### config.mk
export PLATFORM = asap7
export DESIGN_NAME = apb_slave_ctrl
export DESIGN_NICKNAME = d
export VERILOG_FILES = /design/src/rtl/apb_pkg.sv /design/src/rtl/apb_slave_ctrl.sv
export SDC_FILE = /design/constraint.sdc
export NUM_CORES = 1
export LEC_CHECK = 0
export BUFFER_PORTS_ARGS = -buffer_cell BUFx2_ASAP7_75t_R
export CAP_MARGIN = 5
export CORE_ASPECT_RATIO = 0.75
export CORE_MARGIN = 1
export CORE_UTILIZATION = 40
export CORNER = BC
export DETAILED_ROUTE_END_ITERATION = 10
export PLACE_DENSITY_LB_ADDON = 0.12
export SETUP_SLACK_MARGIN = 10.0
export SLEW_MARGIN = 10
export SYNTH_ARGS = -nofsm -noshare
export SYNTH_HDL_FRONTEND = slang
export SYNTH_SLANG_ARGS = --single-unit
export TNS_END_PERCENT = 5
### constraint.sdc
# times in ps, capacitances in fF
create_clock -name pclk -period 130 [get_ports pclk]
set_clock_uncertainty 15 [all_clocks]
set_input_delay 0 -clock pclk [delete_from_list [all_inputs] [get_ports pclk]]
set_output_delay 0 -clock pclk [all_outputs]
set_load 5 [all_outputs]
### src/rtl/apb_pkg.sv
// Shared types and constants for the APB-to-SRAM slave controller.
package apb_pkg;

  localparam int APB_AW = 8;
  localparam int MEM_AW = 4;
  localparam int DW     = 8;

  typedef enum logic [1:0] {
    IDLE = 2'd0,
    CMD  = 2'd1,
    RESP = 2'd2
  } state_t;

  // True when the APB address reaches beyond the memory window.
  function automatic logic addr_hi_err(input logic [APB_AW-1:0] addr);
    return |addr[APB_AW-1:MEM_AW];
  endfunction

endpackage

### src/rtl/apb_slave_ctrl.sv
// APB slave fronting a 16x8 memory with one fixed wait state per transfer.
// Build option APB_ADDR_ERR_EN: out-of-window addresses complete with pslverr.
module apb_slave_ctrl
  import apb_pkg::*;
(
  input  logic                pclk,
  input  logic                rst_n,
  input  logic                psel,
  input  logic                penable,
  input  logic                pwrite,
  input  logic [APB_AW-1:0]   paddr,
  input  logic [DW-1:0]       pwdata,
  output logic [DW-1:0]       prdata,
  output logic                pready,
  output logic                pslverr,
  output logic [MEM_AW-1:0]   mem_addr,
  output logic                mem_wen,
  output logic                mem_ren,
  output logic [DW-1:0]       mem_wdata,
  input  logic [DW-1:0]       mem_rdata
);

  state_t            r_state;
  logic [MEM_AW-1:0] r_addr;
  logic [DW-1:0]     r_wdata;
  logic              r_write;
  logic              r_err;
  logic              r_wen;
  logic              r_ren;
  logic              r_pready;
  logic              r_pslverr;
  logic              r_rd_ok;
  logic              w_err;

`ifdef APB_ADDR_ERR_EN
  assign w_err = addr_hi_err(paddr);
`else
  logic w_unused_hi;
  assign w_unused_hi = ^paddr[APB_AW-1:MEM_AW];
  assign w_err       = 1'b0;
`endif

  // Strobes and handshake are registered one state ahead so they line up
  // exactly with the CMD and RESP cycles.
  always_ff @(posedge pclk) begin
    if (!rst_n) begin
      r_state   <= IDLE;
      r_addr    <= '0;
      r_wdata   <= '0;
      r_write   <= 1'b0;
      r_err     <= 1'b0;
      r_wen     <= 1'b0;
      r_ren     <= 1'b0;
      r_pready  <= 1'b0;
      r_pslverr <= 1'b0;
      r_rd_ok   <= 1'b0;
    end else begin
      r_wen     <= 1'b0;
      r_ren     <= 1'b0;
      r_pready  <= 1'b0;
      r_pslverr <= 1'b0;
      r_rd_ok   <= 1'b0;
      case (r_state)
        IDLE: begin
          if (psel && !penable) begin
            r_addr  <= paddr[MEM_AW-1:0];
            r_wdata <= pwdata;
            r_write <= pwrite;
            r_err   <= w_err;
            r_wen   <= pwrite && !w_err;
            r_ren   <= !pwrite && !w_err;
            r_state <= CMD;
          end
        end
        CMD: begin
          // A dropped psel abandons the transfer; the strobe already went out.
          if (!psel) begin
            r_state <= IDLE;
          end else begin
            r_pready  <= 1'b1;
            r_pslverr <= r_err;
            r_rd_ok   <= !r_write && !r_err;
            r_state   <= RESP;
          end
        end
        RESP:    r_state <= IDLE;
        default: r_state <= IDLE;
      endcase
    end
  end

  // Memory returns read data in the RESP cycle, so it is steered straight through.
  assign prdata    = r_rd_ok ? mem_rdata : '0;
  assign pready    = r_pready;
  assign pslverr   = r_pslverr;
  assign mem_addr  = r_addr;
  assign mem_wdata = r_wdata;
  assign mem_wen   = r_wen;
  assign mem_ren   = r_ren;

endmodule

# After elaboration in Yosys (flattened, before gate mapping)
# Index checks and enable logic that the tools add are counted.
# word_totals
out_inout_bits	24
in_bits	29
wordCells	24
regBits	19
# classes
mux	5
eq_ne	2
reduce_logical	9
# op_table
operator	count
2-to-1 mux 8 bit	1
AND reduction 3 bit	2
2-to-1 mux 2 bit	2
case mux 2 bit (2 select lines)	1
AND reduction 2 bit	2
zero test 1 bit	3
equality test 2 x 1 -> 1 bit (second input constant)	1
zero test 2 bit	1
!= test 2 bit (second input constant)	1
logical AND 1 bit	1
2-to-1 mux 1 bit	1

# Depth between registers and ports, before layout
# Gate-level depths: netlist of the first run.
# depth
ltp_word	4
mapped_depth	4
depth_no_buf	3

# Worst setup path before layout of the first run
# No wires, ideal clock.
# synth_path
kind	flip-flop to flip-flop
start	register r_state[1]
end	register r_addr[3], in the netlist mem_addr[3]
slack_ps	-19.1
setup_time_ps	10.1
period_less_slack_ps	149.1
path_stages_with_launch	5
required_time_ps	104.9
n_path_buf	1
arrival_time_ps	124.0
path_cell_list	DFFHQNx1 > NAND2x2 > BUFx6f > OR4x1 > OA211x2
# synth_via
elab_chain_cells	2
# synth_rtl
element	line_no	source
from (decl)	apb_slave_ctrl.sv:23	state_t r_state;
from (signal assigned)	apb_slave_ctrl.sv:47	r_state <= IDLE;
from (signal assigned)	apb_slave_ctrl.sv:72	r_state <= CMD;
from (signal assigned)	apb_slave_ctrl.sv:78	r_state <= IDLE;
zero test 2 bit	apb_slave_ctrl.sv:63	case (r_state)
AND reduction 2 bit (no line)	-	
to (signal assigned)	apb_slave_ctrl.sv:66	r_addr <= paddr[MEM_AW-1:0];
to (decl)	apb_slave_ctrl.sv:24	logic [MEM_AW-1:0] r_addr;
# No other way between the ends.
# A chain may end at the register's enable or synchronous reset.

# Worst setup path in the final report of the first run
# layout_path
start	register r_state[1]
end	register r_addr[0], in the netlist mem_addr[0]
# Same word-level chain as after synthesis.

==> results.cfg, run 1 <==
[synth]
yosys_warnings = 1
async_flop_share = 0
ys_ff_latch = 19
synth_top_flop_cell = DFFHQNx1_ASAP7_75t_R
synth_common_cells = 19 x DFFHQNx1_ASAP7_75t_R, 19 x INVx1_ASAP7_75t_R, 13 x OA211x2_ASAP7_75t_R
postSynthCellCount = 88
syn_avg_cell_area_um2 = 0.132
synth.net_count = 117
seq_area_frac_synth = 0.479
synth.cell_area_um2 = 11.6
synth_top_cell_area_share = 0.479
synth_cell_types = 15
post-synth-top-area-cell = DFFHQNx1_ASAP7_75t_R
synth_area_leaders = DFFHQNx1_ASAP7_75t_R 48%, OA211x2_ASAP7_75t_R 13%, OR4x1_ASAP7_75t_R 8.8%

[drt]
aggregate_routed_wire_length_um = 284
wl_m2_um = 103
wire_per_inst_um = 1.41
detail_route.first_pass.iterations = 3
detailroute.wirelength.m3_um = 123
drc_errors = 0
num_vias = 1094
via_per_inst = 5.44
m4RoutedLength_um = 38
initialDrtViolationCount = 20
route.antenna.remaining_nets = 0

[power]
static_leakage_power_nw = 12.2
clkPwrFrac = 0.231
switching_power_w = 0.000129
intPower_w = 0.000339
total_power_w = 0.000468
power_frac_comb = 0.259
swShare = 0.276
power-per-cell-area_nw_per_um2 = 24900
power.ir.vdd_worst_mv = 4.45
seqPwrFrac = 0.510

[die]
rows = 16
floorplan.die.height_um = 6.66
design.portCount = 53
area_enclosed_by_the_die_boundary_um2 = 54.7
die_width_um = 8.21
effective_utilization_at_floorplan = 0.435
core_area_um2 = 26.6

[layout]
post-route-util = 0.707
area_growth_pct = 62.3
final_net_count = 199
fillerInstances = 147
n_antenna_cell = 0
post_route_cells_drive_above_1_share = 0.722
final_cell_count_no_fill = 201

[run_status]
violations_in_the_final_reports = negative setup slack
outcome = complete, but fails checks

[job]
max-cap-violations = 0

[sta]
fin_tns_setup_ps = -212
grt_setup_unrepaired = true
timing_max_transition_violations_final = 0
worstMarginPinSlew_ps = 41.4
report.final.hold_viol_count = 0
final-setup-viol-count = 24
max_freq_mhz = 6970
period_share = 1.10
slew_headroom = 0.871
final.setup.worst_slack_ps = -13.4
min_period_ps = 143

[clock_tree]
number_of_buffers_on_the_longest_clock_path = 2
cts_tree = built
clock_latency_at_the_later_pin_of_the_worst_skew_pair_ps = 33
cts.reportedPaths.clkPinSlew_ps = 23
ctsRootBufferMaster = BUFx2_ASAP7_75t_R
cts_max_level = 1
tritoncts_num_sinks = 19
cts-buffers-inserted = 3

[critical_path]
critical_path_class = register to register
worst-endpoint-required_ps = 151
worstSetupEndpointType = register
slowest_stage = DFFHQNx2_ASAP7_75t_R
worst_path_largest_cell_delay_ps = 53
critical_path.startpoint_type = register
path_max_fanout = 13
critical_path.cell_chain = NAND2x2 -> OR4x2 -> OA211x2
arrival_time_of_the_worst_setup_path_ps = 164

[global_route]
grt_first_pass_wirelength_um = 461
global_route.usage.total = 0.0679
globalRouteOverflowTotal = 0
grt_pass1_vias = 1112
grt_start_max_net_pins = 19

[place]
hpwl_um = 186
placement.setup.worst_slack_ps = -20.6
dp_cells = 162
numPortBuffers = 47
gp_congestion = 0.501

[min_path]
hold_path_class = primary input to register
## state kept, by name, summed over array words and instances (netlist names)
signal,cells
mem_ren,1
mem_wen,1
r_state,2
r_write,1
pready,1
mem_wdata,8
mem_addr,4
r_rd_ok,1
## power by group through the flow
stage,clock [W],combinational [W],sequential [W]
3_5_place_dp,0,0.0000938,0.000247
3_3_place_gp,0,0.0000933,0.000247
6_report,0.000108,0.000121,0.000239
4_1_cts,0.000110,0.000118,0.000239
5_1_grt,0.000116,0.000125,0.000239
2_1_floorplan,0,0.0000644,0.000247
## worst max-delay path, delay by kind of cell (launching register included)
family	cells	cell delay, ps
flops	1	53
simple gates	2	51
compound gates	1	26
## kinds of logic (layout without fill, tap and decap cells)
family	after synthesis	in the layout	share of synthesized area
buffers and inverters	26	106	0.132
other	1	1	0.00378
AND/OR/NAND/NOR	29	30	0.254
AO/OA/AOI/OAI	13	13	0.131
flip-flops	19	19	0.479
## stage by stage
| step | hold WS, ps | instance area (um2) |
|---|---|---|
| 5_1_grt | 1.39 | 18.8 |
| 3_5_place_dp | -0.212 | 15.4 |
| 2_1_floorplan | -14.8 | 11.6 |
| 4_1_cts | 0.640 | 18.7 |
| 6_report | 1.10 | 18.8 |
| 3_3_place_gp | -0.243 | 15.4 |
## timing repair
action | 4_1_cts | 5_1_grt
cloned | 1 | 0
endpoints found under the setup margin | 27 | 34
gates resized for setup | 20 | 8
pin swaps | 12 | 7
hold buffers | 34 | 0
setup buffers | 0 | 0
endpoints found under the hold margin | 19 | 0
## area by class of cell
class                      count  area [um2]  share of cell area
timing repair buffer          82        6.47               0.344
sequential                    19        5.55               0.296
multi-input combinational     43        4.58               0.244
tap                           32       0.933              0.0497
inverter                      20       0.919              0.0489
clock buffer                   4       0.292              0.0155
tie                            1      0.0437             0.00233
## placed cells by master, fill, tap and decap left out
master,count
INVx3_ASAP7_75t_R,1
BUFx3_ASAP7_75t_R,8
OA211x2_ASAP7_75t_R,13
OR4x1_ASAP7_75t_R,10
AND4x2_ASAP7_75t_R,4
AND3x2_ASAP7_75t_R,2
INVx2_ASAP7_75t_R,1
NAND2x2_ASAP7_75t_R,1
AND2x2_ASAP7_75t_R,10
TIELOx1_ASAP7_75t_R,1
BUFx2_ASAP7_75t_R,70
BUFx6f_ASAP7_75t_R,1
OR4x2_ASAP7_75t_R,3
BUFx4f_ASAP7_75t_R,7
DFFHQNx2_ASAP7_75t_R,1
DFFHQNx1_ASAP7_75t_R,18
INVx1_ASAP7_75t_R,18
## path summary, 6_finish.rpt
path | slack [ps] | startpoint | to | cells after the start
worst max-delay path | -13 | r_state[1]$_SDFFE_PN0P_ | mem_addr[0]$_SDFFE_PN0P_ | 3
worst max register to register | -13 | r_state[1]$_SDFFE_PN0P_ | mem_addr[0]$_SDFFE_PN0P_ | 3
worst min-delay path | 1 | penable | mem_ren$_SDFF_PN0_ | 5
worst min register to register | 26 | r_write$_SDFFE_PN0P_ | r_rd_ok$_SDFF_PN0_ | 1
## layer usage
metal | vias up | share of wire | track usage
M1 | 460 | - | -
M2 | 528 | 0.36 | 0.140
M3 | 83 | 0.43 | 0.124
M4 | 23 | 0.13 | 0.0430
M5 | 0 | 0.063 | 0.0292
M6 | 0 | 0 | 0
M7 | - | 0 | 0
Power figures use the tool's default switching activity.
==> inputs of run 2 (changes only) <==
Settings changed: MAX_ROUTING_LAYER from default to M5, PLACE_DENSITY from default to 0.76, PLACE_DENSITY_LB_ADDON 0.12 to default.
==> results.cfg, run 2 (synthesized netlist as in run 1, its figures left out) <==
[run_status]
outcome = complete, but fails checks
violations_in_the_final_reports = negative setup slack

[layout]
post_route_cells_drive_above_1_share = 0.725
multi_input_logic_area_um2 = 4.72
leading_cell_type_in_the_layout_fill_and_taps_excluded = BUFx2_ASAP7_75t_R
post-route-util = 0.701
final_net_count = 197
largest_register_ff_count = 8
most-common-layout-cells = 71 x BUFx2_ASAP7_75t_R, 18 x INVx1_ASAP7_75t_R, 17 x DFFHQNx1_ASAP7_75t_R, 13 x OA211x2_ASAP7_75t_R
fillerInstances = 134
n_antenna_cell = 0
area_growth_pct = 61.0
ff_latch_area_um2 = 5.57

[global_route]
grt_first_pass_wirelength_um = 487
grt_start_max_net_pins = 16
globalRouteOverflowTotal = 0
global_route.usage.total = 0.0921
grt_pass1_vias = 1144

[clock_tree]
tritoncts_num_sinks = 19
cts.reportedPaths.clkPinSlew_ps = 23
clock_latency_at_the_later_pin_of_the_worst_skew_pair_ps = 33
cts_max_level = 1
ctsRootBufferMaster = BUFx2_ASAP7_75t_R
number_of_buffers_on_the_longest_clock_path = 2
cts_tree = built
cts-buffers-inserted = 3

[sta]
grt_setup_unrepaired = true
timing_max_transition_violations_final = 0
fin_tns_setup_ps = -193
slew_headroom = 0.888
hold_slack_ps = 0.148
min_period_ps = 142
period_share = 1.09
final-setup-viol-count = 25
max_freq_mhz = 7050
final.setup.worst_slack_ps = -11.7
worstMarginPinSlew_ps = 35.8
report.final.hold_viol_count = 0

[critical_path]
arrival_time_of_the_worst_setup_path_ps = 162
worst-endpoint-required_ps = 150
worstSetupEndpointType = register
worstRegToRegCells = 3
timing.reg2reg.setup_slack_ps = -12
worst_setup_path_endpoint = mem_addr[1]$_SDFFE_PN0P_
critical_path_class = register to register
path_max_fanout = 7
critical_path.startpoint_type = register
crit-reg2reg-launch = r_state[1]$_SDFFE_PN0P_
startpoint = r_state[1]$_SDFFE_PN0P_
reg2reg_to = mem_addr[1]$_SDFFE_PN0P_

[drt]
initialDrtViolationCount = 28
wire_per_inst_um = 1.52
via_per_inst = 5.52
route.antenna.remaining_nets = 0
drc_errors = 0
num_vias = 1099
aggregate_routed_wire_length_um = 302
detail_route.first_pass.iterations = 4

[power]
power.ir.vdd_worst_mv = 6.08
power-per-cell-area_nw_per_um2 = 25000
static_leakage_power_nw = 12.0

[min_path]
holdCritStartpoint = pwdata[1]
whs_path_depth = 4
hold_path_class = primary input to register

[die]
core_area_um2 = 26.6
effective_utilization_at_floorplan = 0.435
area_enclosed_by_the_die_boundary_um2 = 54.7
die_width_um = 8.21
rows = 16
design.portCount = 53
floorplan.die.height_um = 6.66

[job]
max-cap-violations = 0

[place]
gp_congestion = 0.555
placement.setup.worst_slack_ps = -19.9
numPortBuffers = 47
hpwl_um = 186
==> run 2: changes by cell type in the layout (fill, tap and decap cells not counted) <==
cell	delta
INVx3_ASAP7_75t_R	+1
DFFHQNx1_ASAP7_75t_R	-1
DFFHQNx2_ASAP7_75t_R	+1
BUFx2_ASAP7_75t_R	+1
BUFx6f_ASAP7_75t_R	-1
BUFx4f_ASAP7_75t_R	+1
NAND2x2_ASAP7_75t_R	+1
BUFx3_ASAP7_75t_R	-5
==> run 2: power breakdown <==
group          switching, W  internal (W)  leakage (nW)  total [W]
registers        0.00000500      0.000234          3.18   0.000239
clock network     0.0000662     0.0000412         0.174   0.000107
logic             0.0000579     0.0000602          8.65   0.000118
==> run 2: final cells by class <==
class | instances | area share
multi-input cells | 44 | 0.254
repair inverters | 1 | 0.00391
clock buffers | 4 | 0.0156
inverters | 20 | 0.0493
flip-flops and latches | 19 | 0.299
tie cells | 1 | 0.00235
repair buffers | 78 | 0.326
well taps | 32 | 0.0501
==> run 2: worst min path at each step <==
stage,to
final,mem_wdata[1]$_SDFFE_PN0P_
after global routing,mem_addr[2]$_SDFFE_PN0P_
after CTS,mem_wdata[1]$_SDFFE_PN0P_
after detailed placement,mem_wen$_SDFF_PN0_
after global placement,mem_wen$_SDFF_PN0_
after floorplan,mem_wen$_SDFF_PN0_
==> run 2: repair_timing <==
action	4_1_cts	5_1_grt
hold endpoints to repair	19	0
resized for setup	21	5
setup endpoints to repair	26	29
cloned	2	1
hold buffers	30	0
pin swaps	8	11
setup buffers	0	0
==> run 2: worst max-delay path, stage by stage, from the launching register on <==
cell and delay, ps:
DFFHQNx2_ASAP7_75t_R 57, NAND2x2_ASAP7_75t_R 15, OR4x2_ASAP7_75t_R 30, OA211x2_ASAP7_75t_R 26
==> run 2: routing by layer <==
| layer | GRT usage | vias to the layer above | wire (um) |
|---|---|---|---|
| M2 | 0.131 | 539 | 111 |
| M3 | 0.150 | 82 | 140 |
| M4 | 0.0355 | 21 | 32 |
| M5 | 0.0284 | 0 | 17 |
| M7 | - | - | 0 |
| M6 | - | 0 | 0 |
| M1 | - | 457 | - |
==> run 2: through the flow <==
| stage | instance area, um2 | cells | power, W |
|---|---|---|---|
| 6_report | 18.6 | 199 | 0.000465 |
| 5_1_grt | 18.6 | 199 | 0.000476 |
| 4_1_cts | 18.5 | 198 | 0.000463 |
| 3_5_place_dp | 15.4 | 162 | 0.000341 |
| 3_3_place_gp | 15.4 | 162 | 0.000340 |
| 2_1_floorplan | 11.6 | 88 | 0.000311 |
